==> src/rtl/toggle_event_rx.sv <==
// Toggle-line event receiver: synchronises a T-flop driven line, turns each
// level change into a one-cycle pulse and buffers events behind valid/ready.
module toggle_event_rx #(
  parameter int SYNC_STAGES = 2,
  parameter int DEPTH       = 8,
  parameter int CW          = 16,
  localparam int PW         = $clog2(DEPTH + 1)
) (
  input  logic          clk,
  input  logic          rst,
  input  logic          t_in,
  input  logic          clr_ovf,
  input  logic          evt_ready,
  output logic          evt_valid,
  output logic          pulse,
  output logic [PW-1:0] pending,
  output logic [CW-1:0] total,
  output logic          overflow
);

  // Handshake: one event leaves the buffer on every cycle where evt_valid and
  // evt_ready are both high; evt_ready without evt_valid is ignored, and
  // evt_valid depends only on the pending register, never on evt_ready.

  localparam logic [PW-1:0] FULL_LEVEL = PW'(DEPTH);

  logic [SYNC_STAGES-1:0] sync_q;
  logic                   t_d;
  logic                   line_sync;

  logic                   push;
  logic                   pop;
  logic                   full;
  logic                   ovf_set;
  logic [PW-1:0]          pending_next;

  assign line_sync = sync_q[SYNC_STAGES-1];

  // Stage 0 samples the asynchronous line; the edge detector compares the
  // last synchronised sample with its one-cycle-delayed copy.
  always_ff @(posedge clk or posedge rst) begin
    if (rst) begin
      sync_q <= '0;
      t_d    <= 1'b0;
      pulse  <= 1'b0;
    end else begin
      sync_q <= {sync_q[SYNC_STAGES-2:0], t_in};
      t_d    <= line_sync;
      pulse  <= line_sync ^ t_d;
    end
  end

  assign evt_valid = (pending != '0);
  assign push      = pulse;
  assign pop       = evt_valid && evt_ready;
  assign full      = (pending == FULL_LEVEL);

  // A pop in the same cycle frees the slot, so a full buffer only drops an
  // event when nothing leaves.
  always_comb begin
    pending_next = pending;
    ovf_set      = 1'b0;
    if (push && !pop) begin
      if (full) begin
        ovf_set = 1'b1;
      end else begin
        pending_next = pending + PW'(1);
      end
    end else if (!push && pop) begin
      pending_next = pending - PW'(1);
    end
  end

  always_ff @(posedge clk or posedge rst) begin
    if (rst) begin
      pending  <= '0;
      total    <= '0;
      overflow <= 1'b0;
    end else begin
      pending <= pending_next;
      if (push) begin
        total <= total + CW'(1);
      end
      // Set has priority over clear so a coincident drop is never lost.
      if (ovf_set) begin
        overflow <= 1'b1;
      end else if (clr_ovf) begin
        overflow <= 1'b0;
      end
    end
  end

endmodule

==> config.mk <==
export PLATFORM = ihp-sg13g2
export DESIGN_NAME = toggle_event_rx
export DESIGN_NICKNAME = d
export VERILOG_FILES = /design/src/rtl/toggle_event_rx.sv
export SDC_FILE = /design/constraint.sdc
export NUM_CORES = 1
export LEC_CHECK = 0
export ABC_AREA = 1
export BUFFER_PORTS_ARGS = -buffer_cell sg13g2_buf_2
export CAP_MARGIN = 10
export CORE_AREA = 18 18 81 84
export CTS_CLUSTER_DIAMETER = 40
export DETAILED_ROUTE_END_ITERATION = 10
export DIE_AREA = 0 0 99 102
export PLACE_DENSITY = 0.84
export SLEW_MARGIN = 20
export SYNTH_ARGS = -nofsm -noshare
export SYNTH_HDL_FRONTEND = slang
export SYNTH_SLANG_ARGS = --single-unit
==> constraint.sdc <==
create_clock -name clk -period 2.25 [get_ports clk]
set_input_delay 0.1125 -clock clk [delete_from_list [all_inputs] [get_ports clk]]
set_output_delay 0.1125 -clock clk [all_outputs]
set_load 0.05 [all_outputs]
* Word-level counts from Yosys, hierarchy flattened
Index checks and enable logic that the tools add are counted.
** Cells by class
- $add $sub $neg :: 3
- Multiply operators :: 0
- Divide/modulo/power cells :: 0
- $lt $le $gt $ge :: 0
- Equal/unequal tests :: 2
- Shift-type cells :: 0
- Muxes and demuxes :: 7
- Bitwise logic cells :: 1
- Reductions and logical operators :: 9
** Operator list (number)
- adder 16 x 1 -> 16 bit, second input constant :: 1
- 2-to-1 mux 4 bit :: 3
- adder 4 x 1 -> 4 bit, second input constant :: 1
- == test 4 bit, second input constant :: 1
- 2-to-1 mux 1 bit :: 4
- nonzero test 2 bit :: 2
- nonzero test 4 bit :: 1
- subtractor 4 x 1 -> 4 bit, second input constant :: 1
- logical AND 1 bit :: 3
- zero test 1 bit :: 2
- != test 2 bit, second input constant :: 1
- AND reduction 2 bit :: 1
- bitwise XOR 1 bit :: 1
** Storage, ports and cells
- Register bits :: 25
- Latch bits :: 0
- RAM bits :: 0
- ROM bits :: 0
- Memories :: 0

* Depth between registers and ports, before layout
Gate-level depths: netlist of run 1.
- Depth in word-level cells :: 6
- Depth in mapped cells :: 12
- Gate-level depth less buffers :: 12

* Least setup slack after synthesis of run 1
No wires, ideal clock.
- Path kind :: register -> register
- Start point :: register pending[1]
- End point :: register pending[2]
- Library setup time :: 0.131 ns
- Arrival time :: 1.444 ns
- Setup slack :: 0.675 ns
- Stages on the path, launching flop included :: 13
- Path buffers :: 0
- Clock period less this slack :: 1.575 ns
- Cell sequence :: dfrbpq_1 inv_2 nand2_1 nor2_1 nand2_1 nand2_1 nand2_1 inv_1 nor2_1 nand2b_1 inv_1 nand2_1 xnor2_1
** Between the ends
- Longest elaborated chain between the ends :: 6
** Ends and longest elaborated chain
- from (decl) :: RTL line 16 : output logic [PW-1:0] pending,
- from (signal assigned) :: RTL line 80 : pending <= pending_next;
- nonzero test 4 bit * :: RTL line 53 : assign evt_valid = (pending != '0);
- net evt_valid :: RTL line 14 : output logic evt_valid,
- logical AND 1 bit * :: RTL line 55 : assign pop = evt_valid && evt_ready;
- zero test 1 bit :: RTL line 63 : if (push && !pop) begin
- logical AND 1 bit :: RTL line 63
- != test 2 bit (no source line) / nonzero test 2 bit (equally long branches)
- AND reduction 2 bit (no source line)
Mark *: on every way through the listed nets, which the timed path passes. The rest lies on a longest branch. The select of a mux whose other input is x is not followed.
A chain may end at the register's enable or synchronous reset.

==> flow_metrics.py, run 1 <==
metrics = {
    "synthesis": {
        "yosysWarnings": 1,
        "ys_seq_elements": 25,
        "yosysTopAreaCell": "dfrbpq_1",
        "synthCells": 105,
        "synth.most_common_cell": "dfrbpq_1",
        "ys.flop_type": "dfrbpq_1",
        "mappedNetlistNets": 110,
        "syn_area_per_cell_sq_um": 18.8,
        "synth.cell_area_sq_mm": 0.00197,
        "yosysSeqAreaShare_pct": 62.2,
        "synth_area_leaders": "dfrbpq_1 62%, xnor2_1 6.6%, nand2_1 5.2%, nand3_1 4.6%, xor2_1 4.4%",
        "synthTopCellsByCount": "25 x dfrbpq_1, 14 x nand2_1, 13 x inv_1",
        "synth_cell_types": 18,
        "synth_top_area_share_pct": 62.2,
    },
    "power_and_ir_drop": {
        "pwr-share-comb_pct": 29.6,
        "power_density_mw_per_mm2": 582,
        "power.switching_mw": 0.438,
        "switching_share_pct": 32.5,
        "internal_power_mw": 0.908,
        "peakVddDrop_v": 0.00343,
        "power_frac_seq_pct": 60.0,
        "p_clk_share_pct": 10.4,
        "p_leak_nw": 117,
    },
    "clocking": {
        "cts.sinks": 25,
        "clk_pin_slew_ns": 0.07,
        "cts_tree": "built",
        "cts_max_level": 2,
        "root_buffer": "buf_2",
        "cts.path.max_buffers": 2,
        "cts-buffers-inserted": 5,
        "clock_latency_ns": 0.20,
    },
    "floorplanning": {
        "dieHeight_microns": 102,
        "die-area_sq_mm": 0.0101,
        "pin_count": 28,
        "coreArea_sq_mm": 0.00401,
        "initial_core_util_pct": 49.1,
        "die_w_microns": 99,
        "tap_cells": 0,
        "std_cell_rows": 17,
    },
    "timing": {
        "drv_fanout": 0,
        "slew_headroom_pct": 91.0,
        "period_needed_ns": 1.45,
        "setup_viol": 0,
        "worst-slew-pin-transition_ns": 0.225,
        "tns_ns": 0,
        "finalHoldViolCount": 0,
        "period_share_pct": 64.7,
        "fmax_mhz": 687,
        "fin_skew_ns": 0.00283,
        "grt_setup_unrepaired": "no",
        "slew_violations": 0,
        "fin_ws_ns": 0.795,
    },
    "flow_run": {
        "cap_violations": 0,
    },
    "final_layout": {
        "area_growth_pct": 17.5,
        "fin_nets": 148,
        "post-route-util_pct": 57.7,
        "antenna_cells": 0,
        "drive_above_1_share_pct": 26.4,
    },
    "setup_path": {
        "worstSetupEndpointType": "flip-flop",
        "start_kind": "flip-flop",
        "cp_max_fo": 7,
        "path_class": "flip-flop to flip-flop",
        "cp.required_ns": 2.34,
        "cp.arrival_ns": 1.54,
    },
    "global_route": {
        "antenna_found_initial": 0,
        "grt_overflow": 0,
        "grt_pass1_wl_microns": 5100,
        "grt_pass1_vias": 806,
        "grt_usage_pct": 4.84,
        "grt_max_degree": 9,
    },
    "detailed_routing": {
        "drt-pass1-iter-count": 4,
        "ant_nets": 0,
        "drt_iter0_markers": 31,
        "vias_per_cell": 5.72,
        "via_count": 823,
        "routed_wl_microns": 3270,
        "wl_per_cell_microns": 22.7,
        "drc": 0,
    },
    "placement": {
        "port_buffers": 27,
        "gp_congestion": 0.497,
        "hpwl_microns": 2620,
        "pre_cts_slack_ns": 0.806,
    },
    "worst_hold_path": {
        "hp-class": "primary input to flip-flop",
    },
    "status": {
        "outcome": "finished, final reports clean",
    },
}
## critical path: stages, from the launching register on
cell	delay [ns]
dfrbpq_1	0.28
nand2_2	0.09
nor2_2	0.10
nand3_1	0.17
nor3_2	0.17
nand4_1	0.23
nor3_2	0.17
nand3_1	0.11
nand2_1	0.05
## placed cells by master (no fill, tap or decap), drive strengths merged
master	instances
buf	35
dfrbpq	25
inv	17
nand2	16
nand3	10
xnor2	9
nor2	9
xor2	6
o21ai	4
nor2b	4
a21oi	2
nor3	2
nand2b	1
nand4	1
a21o	1
a22oi	1
dlygate4sd3	1
## flip-flops by register name, indices dropped and copies added, names as in the netlist
register,count
overflow,1
total,16
pending,4
sync_q,2
t_d,1
pulse,1
## power by group through the flow
| stage | Clock (mW) | Sequential [mW] | Combinational (mW) |
|---|---|---|---|
| floorplan | 0 | 0.960 | 0.135 |
| global placement | 0 | 0.812 | 0.389 |
| detailed placement | 0 | 0.820 | 0.401 |
| CTS | 0.143 | 0.808 | 0.403 |
| global route | 0.158 | 0.818 | 0.429 |
| finish | 0.140 | 0.808 | 0.399 |
## area by class of cell
type	count	area [sq um]
clock buffers	5	45.4
inverters	14	78.0
repair buffers	31	283
multi-input cells	66	668
clock inverters	3	16.3
flip-flops and latches	25	1220
fillers	219	1690
## metal layers
metal   up-vias  global-route usage (%)  wire length (microns)
Metal1      425                       -                      -
Metal2      360                    11.9                   1740
Metal3       38                    7.43                   1320
Metal4        0                   0.470                    202
Metal5        -                       0                      0
## logic make-up (layout without fill, tap and decap cells)
kind of cell,Yosys count,count (layout),share of synthesized area (%)
and+or+nand+nor,43,43,18.9
DFF,25,25,62.2
buffers and inverters,14,53,3.96
AOI/OAI and AO/OA,8,8,3.96
xor gates and xnor gates,15,15,11.0
## timing repair
action,CTS,global route
endpoints found under the hold margin,1,0
gates resized for setup,0,0
setup endpoints to repair,0,0
setup buffers,0,0
hold buffers,1,0
## metrics by stage
step	std cells	hold slack, ns	power [mW]	cell area, sq um
after floorplan	105	0.145	1.10	1970
after global placement	135	0.186	1.20	2240
after detailed placement	135	0.187	1.22	2240
after CTS	144	0.0409	1.36	2320
after global routing	144	0.0198	1.41	2320
final	144	0.0426	1.35	2320
## final timing paths
check | from | to | slack [ns] | cells past startpoint
max | pulse | total[15] | 0.80 | 8
min | clr_ovf | overflow | 0.04 | 2
max reg2reg | pulse | total[15] | 0.80 | 8
min reg2reg | sync_q[0] | sync_q[1] | 0.21 | 0
max in group asynchronous | rst | total[6] | 1.70 | 3
min in group asynchronous | rst | total[12] | 0.25 | 2
Note: power is estimated with default switching activity, not from simulation.
==> run 2, diff against run 1 <==
- CORE_AREA: 18 18 81 84 -> 18 18 84 87
- DIE_AREA: 0 0 99 102 -> 0 0 102 105
- PLACE_DENSITY: 0.84 -> 0.81
- clock period: 2.25 -> 1.3 ns (I/O delays scaled with it)
==> flow_metrics.py, run 2 (synthesis gave the netlist of run 1 again) <==
metrics = {
    "power_and_ir_drop": {
        "power_density_mw_per_mm2": 972,
        "p_leak_nw": 138,
        "power_mw": 2.39,
        "peakVddDrop_v": 0.00907,
    },
    "floorplanning": {
        "initial_core_util_pct": 44.0,
        "die-area_sq_mm": 0.0107,
        "dieHeight_microns": 105,
        "die_w_microns": 102,
        "tap_cells": 0,
        "std_cell_rows": 18,
        "pin_count": 28,
        "coreArea_sq_mm": 0.00447,
    },
    "global_route": {
        "grt_overflow": 0,
        "grt_util_metal4_pct": 0,
        "antenna_found_initial": 0,
        "grt_pass1_wl_microns": 5070,
        "grt.metal3_usage_pct": 6.35,
        "grt_pass1_vias": 809,
        "grt_max_degree": 9,
        "grt.busiest_layer": "Metal2",
        "use_metal2_pct": 12.2,
        "grt_usage_pct": 4.40,
    },
    "final_layout": {
        "final_area_sq_mm": 0.00246,
        "final_cell_mix": "33 x buf_2, 16 x dfrbpq_1, 14 x inv_1, 14 x buf_1, 11 x nand2_1",
        "drive_above_1_share_pct": 35.0,
        "largest_reg_flops": 16,
        "largest_register": "total",
        "area_growth_pct": 24.8,
        "top_regs": "total x16, pending x4, sync_q x2",
        "nFillCells": 251,
        "antenna_cells": 0,
        "final_common_cell": "buf_2",
        "fin_nets": 161,
    },
    "detailed_routing": {
        "route.metal3.wl_microns": 1270,
        "wl_per_cell_microns": 20.6,
        "vias_per_cell": 5.15,
        "drt_iter0_markers": 46,
        "drc": 0,
        "drt-pass1-iter-count": 4,
        "ant_nets": 0,
        "via_count": 808,
        "routed_wl_microns": 3230,
        "wl_metal2_microns": 1930,
        "dr_wl_metal4_microns": 31,
    },
    "clocking": {
        "clk_pin_slew_ns": 0.07,
        "cts_max_level": 2,
        "cts_tree": "built",
        "cts.sinks": 25,
        "root_buffer": "buf_2",
        "cts.path.max_buffers": 2,
        "clock_latency_ns": 0.20,
        "cts-buffers-inserted": 5,
    },
    "setup_path": {
        "start_kind": "flip-flop",
        "path_cells": "nand2_2, nor2_2, nand3_1, nor3_2, nand4_1, buf_2, nor3_2, nand3_1, nand2_1",
        "r2r-start": "pulse",
        "cp.required_ns": 1.39,
        "cp_slowest_cell": "dfrbpq_2",
        "path_class": "flip-flop to flip-flop",
        "cp_top_family": "simple AND/OR/NAND/NOR gates",
        "critPathBufInv": 1,
        "cp.arrival_ns": 1.31,
        "worstSetupEndpointType": "flip-flop",
        "slowest_delay_ns": 0.24,
        "cp_max_fo": 6,
        "cp-startpoint": "pulse",
    },
    "timing": {
        "setup_viol": 0,
        "period_share_pct": 94.4,
        "finalHoldViolCount": 0,
        "slew_headroom_pct": 92.2,
        "fin_skew_ns": 0.00685,
        "worst-slew-pin-transition_ns": 0.196,
        "period_needed_ns": 1.23,
        "grt_setup_unrepaired": "yes",
        "fmax_mhz": 815,
        "slew_violations": 0,
        "drv_fanout": 0,
    },
    "worst_hold_path": {
        "hp-class": "primary input to asynchronous set/reset pin",
    },
    "placement": {
        "hpwl_microns": 2500,
        "gp_congestion": 0.503,
        "place_area_sq_mm": 0.00229,
        "port_buffers": 27,
    },
    "flow_run": {
        "cap_violations": 0,
    },
    "status": {
        "outcome": "finished, final reports clean",
    },
}
## run 2: changes by cell type in the layout (fill, tap and decap cells not counted), sizes merged
| cell | change |
|---|---|
| dlygate4sd3 | +1 |
| buf | +12 |
## run 2: layout make-up
type                            instances  area (sq um)  share of cell area [%]
Clock inverter                          3          16.3                   0.664
Timing Repair Buffer                   44           388                    15.8
Clock buffer                            5          45.4                    1.85
Sequential cell                        25          1240                    50.5
Inverter                               14          81.6                    3.32
Multi-Input combinational cell         66           686                    27.9
## run 2: repair_timing
action,in CTS,in global routing
hold endpoints to repair,2,0
setup endpoints to repair,0,6
setup buffers,0,9
resized for setup,0,3
hold buffers,2,0
## run 2: report_power, final
part           switching, mW  internal, mW
Clock                  0.156        0.0842
Combinational          0.486         0.248
Sequential             0.126          1.29
Total                  0.768          1.62
## run 2: per-stage QoR
step | hold WS [ns] | TNS, ns | std cells | util (%) | worst slack (ns)
floorplan | 0.0972 | -0.0834 | 105 | - | -0.0296
global placement | 0.160 | 0 | 138 | 51.1 | 0.106
detailed placement | 0.160 | 0 | 138 | 51.1 | 0.0460
CTS | 0.197 | 0 | 148 | 53.2 | 0.0162
global route | 0.201 | -0.0445 | 157 | 54.9 | -0.0370
finish | 0.198 | 0 | 157 | 54.9 | 0.0726
## run 2: final timing paths
| check | to | slack, ns | depth (start not counted) |
|---|---|---|---|
| setup / recovery | total[15] | 0.07 | 9 |
| hold / removal | total[12] | 0.20 | 2 |
| setup reg to reg | total[15] | 0.07 | 9 |
| hold reg to reg | sync_q[1] | 0.20 | 0 |
| max in group asynchronous | pending[0] | 0.83 | 3 |
| min in group clk | sync_q[1] | 0.20 | 0 |
## run 2: per-layer routing
metal   up-vias  part of all wire, %
Metal4        0                 0.96
Metal1      453                    -
Metal3       13                   39
Metal5        -                    0
Metal2      342                   60
==> run 3, diff against run 2 <==
- REMOVE_ABC_BUFFERS: not set -> 1
==> flow_metrics.py, run 3 (synthesis gave the netlist of run 1 again) <==
metrics = {
    "status": {
        "outcome": "finished, final reports clean",
    },
    "setup_path": {
        "critPathBufInv": 1,
        "cp_slowest_cell": "dfrbpq_2",
        "path_cells": "nand2_2, nor2_2, nand3_1, nor3_2, nand4_1, buf_2, nor3_2, xor2_1",
        "cp_top_family": "simple AND/OR/NAND/NOR gates",
        "cp_max_fo": 3,
        "reg2regPathDepth": 8,
        "crit_top_cell": "nor3_2",
        "r2r_slack_ns": 0.08,
        "cp.arrival_ns": 1.30,
        "cp.required_ns": 1.38,
        "start_kind": "flip-flop",
        "worstSetupEndpointType": "flip-flop",
        "crit_cells": 8,
        "path_class": "flip-flop to flip-flop",
        "slowest_delay_ns": 0.22,
    },
    "timing": {
        "grt_setup_unrepaired": "yes",
        "period_share_pct": 94.0,
        "setup_viol": 0,
        "worst-slew-pin-transition_ns": 0.193,
        "fmax_mhz": 819,
        "period_needed_ns": 1.22,
        "slew_headroom_pct": 92.3,
        "finalHoldViolCount": 0,
        "holdWs_ns": 0.210,
        "fin_skew_ns": 0.00408,
        "drv_fanout": 0,
        "tns_ns": 0,
        "slew_violations": 0,
    },
    "global_route": {
        "grt_pass1_vias": 855,
        "antenna_found_initial": 0,
        "grt_overflow": 0,
        "grt_max_degree": 9,
        "grt_usage_pct": 4.83,
        "grt_pass1_wl_microns": 5420,
    },
    "power_and_ir_drop": {
        "peakVddDrop_v": 0.00848,
        "switching_share_pct": 32.9,
        "p_leak_nw": 132,
        "internal_power_mw": 1.65,
        "pwr-share-comb_pct": 34.0,
        "p_clk_share_pct": 9.9,
        "power_frac_seq_pct": 56.1,
        "power_mw": 2.46,
        "power.switching_mw": 0.808,
        "power_density_mw_per_mm2": 978,
    },
    "final_layout": {
        "final_cell_mix": "33 x buf_2, 22 x buf_1, 20 x dfrbpq_1",
        "fin_nets": 169,
        "area_growth_pct": 27.4,
        "top_regs": "total x16, pending x4, sync_q x2",
        "final_common_cell": "buf_2",
        "antenna_cells": 0,
        "largest_register": "total",
        "nFillCells": 262,
        "largest_reg_flops": 16,
        "drive_above_1_share_pct": 30.9,
    },
    "clocking": {
        "cts_max_level": 2,
        "root_buffer": "buf_2",
        "cts_tree": "built",
        "cts.path.max_buffers": 2,
        "clock_latency_ns": 0.20,
        "clk_pin_slew_ns": 0.07,
        "cts-buffers-inserted": 5,
        "cts.sinks": 25,
    },
    "floorplanning": {
        "dieHeight_microns": 105,
        "initial_core_util_pct": 44.0,
        "tap_cells": 0,
        "std_cell_rows": 18,
        "die_w_microns": 102,
        "coreArea_sq_mm": 0.00447,
        "die-area_sq_mm": 0.0107,
        "pin_count": 28,
    },
    "detailed_routing": {
        "drt_iter0_markers": 51,
        "drc": 0,
        "wl_per_cell_microns": 22.0,
        "routed_wl_microns": 3630,
        "drt-pass1-iter-count": 4,
        "via_count": 859,
        "ant_nets": 0,
        "vias_per_cell": 5.21,
    },
    "placement": {
        "port_buffers": 27,
        "hpwl_microns": 2660,
        "gp_congestion": 0.501,
    },
    "worst_hold_path": {
        "hp-class": "primary input to asynchronous set/reset pin",
    },
    "flow_run": {
        "cap_violations": 0,
    },
}
==> run 3: timing repair <==
item	4_1_cts	5_1_grt
endpoints found under the setup margin	4	8
resized for setup	0	12
setup buffers	3	11
endpoints found under the hold margin	2	0
hold buffers	2	0
gates cloned	0	0
pin swaps	0	5
==> run 3: worst paths after layout <==
check | from | end
setup / recovery | total[2] | total[14]
hold / removal | rst | total[4]
setup reg to reg | total[2] | total[14]
hold reg to reg | sync_q[0] | sync_q[1]
max in group asynchronous | rst | overflow
min in group clk | sync_q[0] | sync_q[1]
==> run 3: final cells by class <==
type / count / area [sq um] / area share [%]
multi-input combinational: 66 / 688 / 27.4
timing repair buffer: 52 / 446 / 17.8
clock inverter: 3 / 16.3 / 0.650
inverter: 14 / 81.6 / 3.25
sequential: 25 / 1230 / 49.1
clock buffer: 5 / 45.4 / 1.81
==> run 3: per-stage QoR <==
step	setup WS [ns]	utilization [%]	instances	area [sq um]
2_1_floorplan	-0.275	-	105	1970
3_5_place_dp	0.0132	51.0	141	2280
6_report	0.0785	56.1	165	2510
4_1_cts	0.00527	53.6	154	2400
3_3_place_gp	0.0886	51.0	141	2280
5_1_grt	-0.0584	56.1	165	2510
==> run 3: metal layers <==
metal / part of all wire (%) / vias up / wire length, microns / track usage (%)
Metal4: 1.4 / 0 / 50 / 0
Metal2: 61 / 376 / 2220 / 13.7
Metal3: 38 / 14 / 1360 / 6.71
Metal5: 0 / - / 0 / 0
Metal1: - / 469 / - / -
==> run 3: power by group through the flow <==
| stage | clock network (mW) | logic, mW | registers [mW] |
|---|---|---|---|
| after floorplan | 0 | 0.234 | 1.66 |
| after global placement | 0 | 0.727 | 1.38 |
| after detailed placement | 0 | 0.744 | 1.39 |
| after CTS | 0.252 | 0.758 | 1.37 |
| after global routing | 0.280 | 0.895 | 1.39 |
| final | 0.243 | 0.834 | 1.38 |
